`config.mk`:
```
export PLATFORM = ihp-sg13g2
export DESIGN_NAME = hazard_ctrl
export DESIGN_NICKNAME = d
export VERILOG_FILES = /design/src/rtl/hazard_ctrl_pkg.sv /design/src/rtl/hazard_ctrl_sat_counter.sv /design/src/rtl/hazard_ctrl.sv
export SDC_FILE = /design/constraint.sdc
export NUM_CORES = 1
export LEC_CHECK = 0
export ABC_AREA = 1
export BUFFER_PORTS_ARGS = -buffer_cell sg13g2_buf_2
export CAP_MARGIN = 10
export CELL_PAD_IN_SITES_DETAIL_PLACEMENT = 1
export CELL_PAD_IN_SITES_GLOBAL_PLACEMENT = 2
export CORE_AREA = 20 20 180 183
export CTS_BUF_LIST = sg13g2_buf_8 sg13g2_buf_16
export DETAILED_ROUTE_END_ITERATION = 12
export DIE_AREA = 0 0 200 203
export GPL_ROUTABILITY_DRIVEN = 0
export PLACE_DENSITY_LB_ADDON = 0.1
export SETUP_SLACK_MARGIN = 0.2
export SYNTH_ARGS = -nofsm -noshare
export SYNTH_HDL_FRONTEND = slang
export SYNTH_SLANG_ARGS = --single-unit
```
`constraint.sdc`:
```
create_clock -name clk -period 2.49 [get_ports clk]
set_clock_uncertainty 0.15 [all_clocks]
set_input_delay 0.498 -clock clk [delete_from_list [all_inputs] [get_ports clk]]
set_output_delay 0.498 -clock clk [all_outputs]
set_load 0.02 [all_outputs]
```
`src/rtl/hazard_ctrl_pkg.sv`:
```
// Shared types and helpers for the pipeline hazard controller.
package hazard_ctrl_pkg;

  localparam logic [4:0] REG_ZERO = 5'd0;

  typedef enum logic [1:0] {
    RUN      = 2'd0,
    MEM_WAIT = 2'd1,
    FLUSH    = 2'd2
  } state_t;

  typedef enum logic [1:0] {
    FWD_BUF = 2'd0,
    FWD_MEM = 2'd1,
    FWD_WB  = 2'd2
  } fwd_sel_t;

  // MEM result is younger than WB, so it wins; x0 is hardwired and never forwarded.
  function automatic fwd_sel_t fwd_pick(
    input logic [4:0] src,
    input logic       mem_wr,
    input logic [4:0] mem_rd,
    input logic       wb_wr,
    input logic [4:0] wb_rd
  );
    if (mem_wr && mem_rd != REG_ZERO && mem_rd == src) return FWD_MEM;
    if (wb_wr && wb_rd != REG_ZERO && wb_rd == src)    return FWD_WB;
    return FWD_BUF;
  endfunction

endpackage

```
`src/rtl/hazard_ctrl_sat_counter.sv`:
```
// Saturating up-counter with synchronous active-high clear.
module sat_counter #(
  parameter int unsigned W = 32
) (
  input  logic         clk,
  input  logic         rst,
  input  logic         inc,
  output logic [W-1:0] count
);

  always_ff @(posedge clk) begin
    if (rst) begin
      count <= '0;
    end else if (inc && count != '1) begin
      count <= count + 1'b1;
    end
  end

endmodule

```
`src/rtl/hazard_ctrl.sv`:
```
// Stall/flush/forwarding controller for the ID-EX-MEM-WB pipeline,
// with a small FSM for memory waits and multi-cycle branch flushes.
module hazard_ctrl
  import hazard_ctrl_pkg::*;
#(
  parameter int unsigned FLUSH_CYCLES = 1,
  parameter int unsigned CNT_W        = 32
) (
  input  logic             clk,
  input  logic             rst,
  input  logic [4:0]       id_rs1,
  input  logic [4:0]       id_rs2,
  input  logic             id_use_rs1,
  input  logic             id_use_rs2,
  input  logic             ex_valid,
  input  logic             ex_is_load,
  input  logic [4:0]       ex_rd,
  input  logic [4:0]       ex_rs1,
  input  logic [4:0]       ex_rs2,
  input  logic             br_taken,
  input  logic [4:0]       mem_rd,
  input  logic             mem_reg_wr,
  input  logic             mem_req,
  input  logic             mem_ready,
  input  logic [4:0]       wb_rd,
  input  logic             wb_reg_wr,
  output logic             stall_if,
  output logic             stall_id,
  output logic             stall_ex,
  output logic             stall_mem,
  output logic             flush_if,
  output logic             flush_id,
  output logic [1:0]       fwd_a_sel,
  output logic [1:0]       fwd_b_sel,
  output logic [CNT_W-1:0] stall_cnt,
  output logic [CNT_W-1:0] flush_cnt
);

  localparam logic [2:0] FLUSH_RELOAD = 3'(FLUSH_CYCLES - 1);

  state_t     state, state_nxt;
  logic [2:0] fcnt, fcnt_nxt;
  logic       frozen, branch, load_use;

  assign frozen = mem_req & ~mem_ready;
  assign branch = ex_valid & br_taken & ~frozen;
  assign load_use = ex_valid & ex_is_load & (ex_rd != REG_ZERO) &
                    ((id_use_rs1 & (id_rs1 == ex_rd)) | (id_use_rs2 & (id_rs2 == ex_rd)));

  always_ff @(posedge clk) begin
    if (rst) begin
      state <= RUN;
      fcnt  <= '0;
    end else begin
      state <= state_nxt;
      fcnt  <= fcnt_nxt;
    end
  end

  always_comb begin
    state_nxt = state;
    fcnt_nxt  = fcnt;
    stall_if  = 1'b0;
    stall_id  = 1'b0;
    stall_ex  = 1'b0;
    stall_mem = 1'b0;
    flush_if  = 1'b0;
    flush_id  = 1'b0;
    if (rst) begin
      state_nxt = RUN;
      fcnt_nxt  = '0;
    end else if (frozen) begin
      stall_if  = 1'b1;
      stall_id  = 1'b1;
      stall_ex  = 1'b1;
      stall_mem = 1'b1;
      state_nxt = MEM_WAIT;
    end else if (branch) begin
      flush_if = 1'b1;
      flush_id = 1'b1;
      if (FLUSH_CYCLES > 1) begin
        state_nxt = FLUSH;
        fcnt_nxt  = FLUSH_RELOAD;
      end else begin
        state_nxt = RUN;
      end
    end else if (state == FLUSH) begin
      // ID holds a killed instruction here, so load-use is not evaluated.
      flush_if = 1'b1;
      if (fcnt <= 3'd1) begin
        state_nxt = RUN;
        fcnt_nxt  = '0;
      end else begin
        fcnt_nxt = fcnt - 3'd1;
      end
    end else begin
      state_nxt = RUN;
      if (load_use) begin
        stall_if = 1'b1;
        flush_id = 1'b1;
      end
    end
  end

  assign fwd_a_sel = rst ? FWD_BUF : fwd_pick(ex_rs1, mem_reg_wr, mem_rd, wb_reg_wr, wb_rd);
  assign fwd_b_sel = rst ? FWD_BUF : fwd_pick(ex_rs2, mem_reg_wr, mem_rd, wb_reg_wr, wb_rd);

  sat_counter #(.W(CNT_W)) u_stall_cnt (
    .clk   (clk),
    .rst   (rst),
    .inc   (stall_if),
    .count (stall_cnt)
  );

  sat_counter #(.W(CNT_W)) u_flush_cnt (
    .clk   (clk),
    .rst   (rst),
    .inc   (flush_if),
    .count (flush_cnt)
  );

endmodule

```
==> reports/results.ini, run 1 <==
[outcome]
outcome = complete, but fails checks
violations = fanout limit, setup timing

[critical_path]
critical_path_buf_inv_count = 26
worst_path_dominant_cell_family = buffers and inverters
end_kind = flop
cp.arrival_ns = 2.89
startpoint_type = flop
critical_path_class = reg -> reg
critPathSlowestCell = dfrbpq_2
cp_common_cell = buf_1
cp_max_fo = 2
worst-endpoint-required_ns = 2.54
cpPeakStageDelay_ns = 0.19

[route]
drtPass1Iterations = 4
drt_first_iter_violations = 216
dr_wl_metal3_um = 9330
final_antenna_net_count = 0
route.layer.metal2.wl_um = 14300
vias = 4808
metal4WireLength_um = 833
route.detailed.drc = 0
routedWlPerCell_um = 26.4
finalWirelength_um = 24500
route.detailed.vias_per_inst = 5.18

[floorplan]
row_count = 42
floorplan.io_pins = 120
die-height_um = 203
design.core.area_um2 = 25400
die_x_um = 200
design.die.area_um2 = 40600
initial_utilization = 0.298
inserted_tap_cell_count = 0

[global_route]
antenna_violations_before_repair = 0
grtUsageTotal = 0.0777
grt_max_degree = 17
grt_pass1_wl_um = 35800
grt_remaining_overflow = 0
first_global_vias = 4980

[logic_synthesis]
synth_area_leaders = dfrbpq_1, nand3_1, nand2_1
synth-seq-area-share = 0.414
synth_area_per_cell_um2 = 14.0
yosysWarningCount = 1
yosys.cell_count.top_type = nand2_1
netlist_area_um2 = 7570
netlist.top_cell.by_area = dfrbpq_1
postSynthRegisterBits = 64
netlist_cell_types = 32
synthTopCellsByCount = nand2_1, inv_1, dfrbpq_1
synthDominantCellAreaShare = 0.414
synth_ff_type = dfrbpq_1
post_synthesis_cell_count = 539

[cells_and_area]
antennaDiodeCount = 0
layout_cell_share_with_drive_strength_beyond_1 = 0.351
utilization_of_the_core_after_routing = 0.479
numnets_final = 962
fin_cells = 929
area_growth_pct = 60.7

[sta]
worst_pin_slew_ns = 0.335
fanout_violations = 1
report.final.slew_viol_count = 0
max_slew_margin = 0.866
setup_viol_count_final = 32
timing.final.ws_setup_ns = -0.355
grt_setup_unrepaired = true
max_freq_ghz = 0.351
post-route-min-period_ns = 2.85
final.setup.tns_ns = -6.25
post_route_fraction_of_the_period_consumed_by_the_critical_path = 1.14
final_hold_viols = 0

[min_path]
hp-class = reg -> reg

[placement]
detailedPlacementHpwl_um = 16200
dp.cells = 756
place.port_buffers = 119
place_ws_ns = -0.119

[clocking]
clk_pin_slew_worst_paths_ns = 0.03
cts-hold-fix-buffers = 0
clk-insertion-delay-late_ns = 0.31
root_buffer = buf_8
cts.htree.levels = 4
tritoncts.num_buffers = 17
cts_tree = done
cts.path.max_buffers = 2
numClockSinks = 64

[pwr]
share_comb_of_total_power = 0.062
leakage_nw = 813
internal_power_mw = 2.47
swShare = 0.177
seqPwrFrac = 0.470
fraction_of_power_consumed_by_the_clock_network = 0.468
netSwitchingPower_mw = 0.531
power-per-cell-area_nw_per_um2 = 246
vdd.ir_drop.worst_uv = 4180
power_mw = 3.00

[run]
max-cap-violations = 0

==> layer usage <==
metal | GRT usage | up-vias | share of wire
Metal3 | 0.109 | 97 | 0.38
Metal2 | 0.211 | 2169 | 0.59
Metal4 | 0.00193 | 0 | 0.034
Metal1 | - | 2542 | -
Metal5 | 0 | - | 0
==> area by class of cell <==
cell class | instances | area [um2]
fill | 1851 | 13200
multi-input combinational | 381 | 4150
timing repair buffer | 322 | 3190
sequential | 64 | 3150
clock buffer | 17 | 749
tie | 64 | 464
inverter | 66 | 379
clock inverter | 15 | 81.6
==> cell families after synthesis <==
group	after synthesis	synth area share
AND/OR/NAND/NOR	258	0.306
buffers and inverters	93	0.0921
AO/OA/AOI/OAI	72	0.0882
flip-flops	64	0.414
XOR/XNOR	51	0.0978
other	1	0.000959
==> cell usage in the layout (no fill, tap or decap), drive strengths merged <==
master	n
a22oi	2
nand2	75
and3	2
nand2b	8
dfrbpq	64
xor2	18
xnor2	33
nand4	22
o21ai	18
inv	81
or4	1
a221oi	1
nor3	29
nor2	46
nor2b	9
tiehi	64
buf	339
and2	4
nor4	9
a21oi	51
nand3	53
==> power groups by stage <==
stage / Sequential, mW / Combinational (mW) / Clock (mW)
finish: 1.41 / 0.187 / 1.40
floorplan: 1.42 / 0.0849 / 0
global route: 1.41 / 0.205 / 1.49
global placement: 1.42 / 0.151 / 0
detailed placement: 1.42 / 0.155 / 0
CTS: 1.41 / 0.171 / 1.44
==> worst paths after layout <==
| check | startpoint | end | slack, ns | cells after the start |
|---|---|---|---|---|
| max reg2reg | u_stall_cnt.count[1]$_SDFFE_PP0P_ | u_stall_cnt.count[5]$_SDFFE_PP0P_ | -0.36 | 33 |
| max | u_stall_cnt.count[1]$_SDFFE_PP0P_ | u_stall_cnt.count[5]$_SDFFE_PP0P_ | -0.36 | 33 |
| min | u_stall_cnt.count[24]$_SDFFE_PP0P_ | u_stall_cnt.count[24]$_SDFFE_PP0P_ | 0.15 | 2 |
| min reg2reg | u_stall_cnt.count[24]$_SDFFE_PP0P_ | u_stall_cnt.count[24]$_SDFFE_PP0P_ | 0.15 | 2 |
==> stage by stage <==
| step | instance area [um2] | hold WS, ns |
|---|---|---|
| after detailed placement | 9380 | 0.142 |
| after global placement | 9380 | 0.140 |
| after CTS | 11400 | 0.153 |
| after global routing | 12200 | 0.179 |
| after floorplan | 8100 | 0.159 |
| final | 12200 | 0.154 |
==> flip-flops by register name, summed over array words and instances, names as in the netlist <==
register and flops:
u_flush_cnt.count 32, u_stall_cnt.count 32
==> repair_timing <==
action,in CTS,in global routing
pin swaps,34,41
endpoints found under the setup margin,65,65
setup buffers,113,28
gates resized for setup,60,100
==> worst reg2reg max path: cells and delay by family (launching register included) <==
kind	cells	stage delay, ns
and+or+nand+nor	7	0.52
buffers and inverters	26	1.87
DFF	1	0.19
No activity file was read; power rests on OpenSTA's default activity.
==> run 2, diff against run 1 <==
- CORE_AREA: 20 20 180 183 -> 20 20 178 181
- CTS_BUF_LIST: sg13g2_buf_8 sg13g2_buf_16 -> sg13g2_buf_2
- DIE_AREA: 0 0 200 203 -> 0 0 198 201
==> run 2 against run 1 <==
Against the previous run: the flow still finishes with violations (fanout limit, setup timing); total power down 29%; via count up 0.54%; clock power down 62%; global-route usage down 0.082 points; sequential share of layout area up 1.1 points; final area down 4.2%; critical path depth down 1; non-clock buffer count unchanged; clock-buffer cell count up 15; maximum frequency about the same; die area down 2.0%; critical path type unchanged.
==> reports/results.ini, run 2 (synthesis gave the netlist of run 1 again) <==
[outcome]
outcome = complete, but fails checks
violations = fanout limit, setup timing

[pwr]
internal_power_mw = 1.73  ; -30%
vdd.ir_drop.worst_uv = 4410  ; +5.4%
leakage_nw = 765  ; -5.9%
share_comb_of_total_power = 0.095  ; +0.033
netSwitchingPower_mw = 0.397  ; -25%
swShare = 0.187  ; +0.00943
seqPwrFrac = 0.655  ; +0.185
power-per-cell-area_nw_per_um2 = 183  ; -26%
fraction_of_power_consumed_by_the_clock_network = 0.250  ; -0.218
power_mw = 2.13  ; -29%

[global_route]
grtUsageTotal = 0.0769  ; -0.000822
global_route.usage.metal2 = 0.208  ; -0.00257
grt_max_degree = 17  ; unchanged
grt_metal4_use = 0.000455  ; -0.00148
grt_remaining_overflow = 0  ; unchanged
grt_pass1_wl_um = 34500  ; -3.6%
globalRoutemetal3Util = 0.111  ; +0.00241
first_global_vias = 4960  ; -0.40%
antenna_violations_before_repair = 0  ; unchanged
globalRoute.busiestLayer = Metal2

[cells_and_area]
area_growth_pct = 54.0
largestRegisters = u_flush_cnt.count: 32 flops, u_stall_cnt.count: 32 flops
final_design_area_no_fill_um2 = 11600  ; -4.2%
final.fill_count = 1838  ; -0.70%
layout_cell_share_with_drive_strength_beyond_1 = 0.354  ; +0.00323
numnets_final = 962  ; unchanged
antennaDiodeCount = 0  ; unchanged
sequential_cell_area_um2 = 3150  ; unchanged
layout.cells.most_common = buf_2
multiInputGateArea_um2 = 4130  ; -0.57%
layout.cells.most_common_list = buf_2, buf_1, tiehi

[floorplan]
design.die.area_um2 = 39800  ; -2.0%
die-height_um = 201  ; -0.99%
floorplan.io_pins = 120  ; unchanged
row_count = 41  ; -2.4%
design.core.area_um2 = 24400  ; -3.8%
initial_utilization = 0.310  ; +0.0119
die_x_um = 198  ; -1.0%
inserted_tap_cell_count = 0  ; unchanged

[route]
final_antenna_net_count = 0  ; unchanged
routedWlPerCell_um = 25.5  ; -3.4%
finalWirelength_um = 23700  ; -3.4%
drtPass1Iterations = 4  ; unchanged
route.detailed.drc = 0  ; unchanged
vias = 4834  ; +0.54%
route.detailed.vias_per_inst = 5.20  ; +0.54%
drt_first_iter_violations = 286  ; +32%

[critical_path]
worstReg2RegEnd = u_stall_cnt.count[6]$_SDFFE_PP0P_
critPathSlowestCell = dfrbpq_2
setup.worst_path.end = u_stall_cnt.count[6]$_SDFFE_PP0P_
end_kind = flop
critical_path_class = reg -> reg
worst-endpoint-required_ns = 2.56  ; +0.02 ns
startpoint_type = flop
worst_setup_path_startpoint = u_stall_cnt.count[0]$_SDFFE_PP0P_
cp_max_fo = 2  ; unchanged
cp.arrival_ns = 2.92  ; +0.03 ns
cpPeakStageDelay_ns = 0.20  ; about the same
cp_common_cell = buf_2
slack_of_the_worst_reg_to_reg_path_ns = -0.36  ; about the same
worst_r2r_path_depth = 32  ; -3.0%
rr_startpoint = u_stall_cnt.count[0]$_SDFFE_PP0P_

[sta]
report.final.slew_viol_count = 0  ; unchanged
fanout_violations = 1  ; unchanged
final_hold_viols = 0  ; unchanged
post-route-min-period_ns = 2.85  ; +0.00109 ns
max_freq_ghz = 0.351  ; about the same
setup_viol_count_final = 55  ; +72%
grt_setup_unrepaired = true
max_slew_margin = 0.903  ; +0.0364
worst_pin_slew_ns = 0.244  ; -0.0914 ns
post_route_fraction_of_the_period_consumed_by_the_critical_path = 1.14  ; about the same
timing.final.ws_setup_ns = -0.357  ; -0.00109 ns

[clocking]
cts_tree = done
cts-hold-fix-buffers = 0  ; unchanged
cts.htree.levels = 4  ; unchanged
clk-insertion-delay-late_ns = 0.35  ; +0.04 ns
cts.path.max_buffers = 2  ; unchanged
tritoncts.num_buffers = 17  ; unchanged
root_buffer = buf_2
clk_pin_slew_worst_paths_ns = 0.06  ; +0.03 ns
numClockSinks = 64  ; unchanged

[run]
max-cap-violations = 0  ; unchanged

[placement]
place.port_buffers = 119  ; unchanged
place_area_um2 = 9400  ; +0.21%
detailedPlacementHpwl_um = 16100  ; -0.84%

[min_path]
hp-class = reg -> reg

[run 2: cell types whose count changed in the layout (fill, tap and decap cells not counted), moves of 3 or more]
cell	delta
buf_4	+3
nor2_2	-3
inv_1	-16
nor2_1	+3
buf_8	-5
buf_1	+8
buf_16	-14
buf_2	+23
inv_8	+3
a21oi_1	+3
inv_2	-3
a21oi_2	-3
[run 2: through the flow]
stage	hold slack (ns)	utilization	TNS [ns]	setup WS (ns)	std cells
global route	0.162	0.477	-19.91	-0.514	929
detailed placement	0.148	0.385	-0.211	-0.0293	764
global placement	0.136	0.385	-0.0170	-0.0170	764
CTS	0.167	0.444	0	0.0451	891
finish	0.168	0.477	-6.73	-0.357	929
floorplan	0.159	-	-0.00309	-0.00309	602
[run 2: power by group through the flow]
stage | registers, mW | logic (mW) | clock network [mW]
floorplan | 1.42 | 0.0849 | 0
global placement | 1.42 | 0.148 | 0
detailed placement | 1.42 | 0.152 | 0
CTS | 1.39 | 0.172 | 0.554
global route | 1.39 | 0.221 | 0.603
finish | 1.39 | 0.202 | 0.533
[run 2: cell type report]
cell class	count	share of cell area
clock buffer	32	0.0249
sequential	64	0.270
tie	64	0.0399
timing repair buffer	322	0.275
multi-input combinational	381	0.354
inverter	66	0.0358
[run 2: worst min path at each step]
stage	from	to	slack, ns	cells after the start
floorplan	u_stall_cnt.count[2]$_SDFFE_PP0P_	u_stall_cnt.count[2]$_SDFFE_PP0P_	0.16	2
global placement	u_stall_cnt.count[2]$_SDFFE_PP0P_	u_stall_cnt.count[2]$_SDFFE_PP0P_	0.14	2
detailed placement	u_stall_cnt.count[2]$_SDFFE_PP0P_	u_stall_cnt.count[2]$_SDFFE_PP0P_	0.15	2
CTS	u_stall_cnt.count[24]$_SDFFE_PP0P_	u_stall_cnt.count[24]$_SDFFE_PP0P_	0.17	2
global route	rst	u_stall_cnt.count[22]$_SDFFE_PP0P_	0.16	2
finish	u_stall_cnt.count[24]$_SDFFE_PP0P_	u_stall_cnt.count[24]$_SDFFE_PP0P_	0.17	2
[run 2: routing by layer]
metal / vias up / routed length, um
Metal5: - / 0
Metal4: 0 / 482
Metal3: 75 / 9490
Metal2: 2228 / 13700
Metal1: 2531 / -
[run 2: repair_timing]
| item | 4_1_cts | 5_1_grt |
|---|---|---|
| setup buffers | 95 | 38 |
| setup endpoints to repair | 65 | 65 |
| gates cloned | 0 | 0 |
| gates resized for setup | 68 | 96 |
| pin swaps | 35 | 42 |
[run 2: critical path, delay by kind of cell (launching register included)]
kind,cells,cell delay (ns)
and+or+nand+nor,5,0.45
AOI/OAI and AO/OA,1,0.10
buffers and inverters,26,1.82
DFF,1,0.20
==> run 3, diff against run 2 <==
- SETUP_SLACK_MARGIN: 0.2 -> default
- SLEW_MARGIN: default -> 30
==> run 3 against run 2 <==
Against the previous run: the flow finishes with violations (fanout limit); utilization shrank 4.7 points; total power shrank 1.7%; clock power shrank 3%; global-route usage shrank 1.2 points; flip-flop and latch count is the same; first-iteration DRC count shrank 56%; via count shrank 14%; register-to-register slack gained 0.41 ns; die area is the same; setup slack gained 0.41 ns; non-clock buffer count shrank 107; critical path depth shrank 9; critical endpoint is now u_stall_cnt.count[24]$_SDFFE_PP0P_; highest routed layer unchanged.
==> reports/results.ini, run 3 (synthesis gave the netlist of run 1 again) <==
[outcome]
outcome = complete, but fails checks
violations = fanout limit

[cells_and_area]
area_growth_pct = 38.8
numnets_final = 855  ; -11%
final.fill_count = 1827  ; -0.60%
final_design_area_no_fill_um2 = 10500  ; -9.9%
sequential_cell_area_um2 = 3150  ; unchanged
fin_cells = 822  ; -12%
multiInputGateArea_um2 = 4020  ; -2.6%
layout.cells.most_common_list = buf_2, buf_1, inv_1, tiehi, dfrbpq_1
utilization_of_the_core_after_routing = 0.430  ; -0.0471
layout_cell_share_with_drive_strength_beyond_1 = 0.327  ; -0.0269
antennaDiodeCount = 0  ; unchanged
layout.cells.most_common = buf_2
largestRegisters = u_flush_cnt.count: 32 flops, u_stall_cnt.count: 32 flops

[critical_path]
end_kind = flop
cp_max_fo = 5  ; +3
critical_path_class = reg -> reg
worst-endpoint-required_ns = 2.57  ; about the same
startpoint_type = flop
cp.arrival_ns = 2.52  ; -0.40 ns

[route]
route.detailed.drc = 0  ; unchanged
drt_first_iter_violations = 125  ; -56%
final_antenna_net_count = 0  ; unchanged
finalWirelength_um = 19400  ; -18%
route.detailed.vias_per_inst = 5.07  ; -2.6%
drtPass1Iterations = 4  ; unchanged
vias = 4164  ; -14%
routedWlPerCell_um = 23.6  ; -7.3%

[pwr]
leakage_nw = 838  ; +9.6%
vdd.ir_drop.worst_uv = 1480  ; -66%
power-per-cell-area_nw_per_um2 = 199  ; +9.1%
power_mw = 2.09  ; -1.7%

[placement]
place_area_um2 = 9300  ; -1.1%
detailedPlacementHpwl_um = 15400  ; -4.3%
dp.cells = 755  ; -1.2%
place.port_buffers = 119  ; unchanged

[clocking]
clk-insertion-delay-late_ns = 0.35  ; about the same
tritoncts.num_buffers = 17  ; unchanged
cts-hold-fix-buffers = 0  ; unchanged
cts.htree.levels = 4  ; unchanged
cts_tree = done
clk_pin_slew_worst_paths_ns = 0.06  ; about the same
root_buffer = buf_2
cts.path.max_buffers = 2  ; unchanged
numClockSinks = 64  ; unchanged

[floorplan]
floorplan.io_pins = 120  ; unchanged
die-height_um = 201  ; unchanged
design.core.area_um2 = 24400  ; unchanged
inserted_tap_cell_count = 0  ; unchanged
design.die.area_um2 = 39800  ; unchanged
die_x_um = 198  ; unchanged
row_count = 41  ; unchanged
initial_utilization = 0.310  ; unchanged

[global_route]
first_global_vias = 4503  ; -9.2%
grt_remaining_overflow = 0  ; unchanged
grt_pass1_wl_um = 29400  ; -15%
grtUsageTotal = 0.0649  ; -0.0120
antenna_violations_before_repair = 0  ; unchanged
grt_max_degree = 17  ; unchanged

[sta]
worst_pin_slew_ns = 0.324  ; +0.0801 ns
grt_setup_unrepaired = true
final_hold_viols = 0  ; unchanged
post_route_fraction_of_the_period_consumed_by_the_critical_path = 0.979  ; -0.164
final.setup.tns_ns = 0  ; +6.73 ns
max_freq_ghz = 0.410  ; +17%
fanout_violations = 1  ; unchanged
report.final.slew_viol_count = 0  ; unchanged
post-route-min-period_ns = 2.44  ; -0.408 ns
max_slew_margin = 0.871  ; -0.0320
setup_viol_count_final = 0  ; -100%

[min_path]
hp-class = reg -> reg

[run]
max-cap-violations = 0  ; unchanged

-- run 3: cell count changes in the layout (fill, tap and decap cells not counted), sizes merged --
cell / change
buf: -107
-- run 3: per-layer routing --
metal | routed length, um | vias to the layer above | global-route usage
Metal3 | 9050 | 18 | 0.112
Metal1 | - | 2310 | -
Metal4 | 126 | 0 | 0
Metal5 | 0 | - | 0
Metal2 | 10200 | 1836 | 0.152
-- run 3: what timing repair did --
item,4_1_cts,5_1_grt
endpoints found under the setup margin,36,64
pin swaps,3,30
setup buffers,6,29
resized for setup,2,95
-- run 3: area by class of cell --
type / instances / area share
inverter: 66 / 0.0356
multi-input combinational: 381 / 0.383
clock buffer: 32 / 0.0276
tie: 64 / 0.0442
timing repair buffer: 215 / 0.210
sequential: 64 / 0.300
-- run 3: metrics by stage --
step | setup slack (ns) | hold slack [ns]
2_1_floorplan | -0.00309 | 0.159
3_3_place_gp | -0.00335 | 0.154
3_5_place_dp | -0.0747 | 0.154
4_1_cts | 0.00544 | 0.173
5_1_grt | -0.164 | 0.161
6_report | 0.0516 | 0.172
-- run 3: path summary, 6_finish.rpt --
| check | startpoint | depth (start not counted) | end | slack (ns) |
|---|---|---|---|---|
| worst max-delay path | u_stall_cnt.count[1]$_SDFFE_PP0P_ | 23 | u_stall_cnt.count[24]$_SDFFE_PP0P_ | 0.05 |
| worst min-delay path | u_stall_cnt.count[24]$_SDFFE_PP0P_ | 2 | u_stall_cnt.count[24]$_SDFFE_PP0P_ | 0.17 |
| worst max register to register | u_stall_cnt.count[1]$_SDFFE_PP0P_ | 23 | u_stall_cnt.count[24]$_SDFFE_PP0P_ | 0.05 |
| worst min register to register | u_stall_cnt.count[24]$_SDFFE_PP0P_ | 2 | u_stall_cnt.count[24]$_SDFFE_PP0P_ | 0.17 |
-- run 3: worst max-delay path, stage by stage, from the launching register on --
cell	delay, ns
dfrbpq_2	0.20
nand2_2	0.06
nor2_2	0.07
nand2_2	0.07
nor2_2	0.09
nand2_2	0.06
nor2_2	0.06
nand4_1	0.14
nor2_2	0.11
nand2_2	0.08
nor4_2	0.15
nand4_1	0.19
nor2_2	0.10
nand2_2	0.07
nor3_2	0.10
nand2_2	0.07
nor2_2	0.06
nand2_2	0.05
nand2_2	0.11
buf_2	0.12
nor2_2	0.04
nand2b_1	0.07
nand2_2	0.06
nor2_2	0.05
-- run 3: where the power goes --
part	total, mW	internal [mW]	switching (mW)
clock network	0.519	0.247	0.272
registers	1.39	1.39	0.00497
logic	0.179	0.0815	0.0975
total	2.09	1.72	0.375
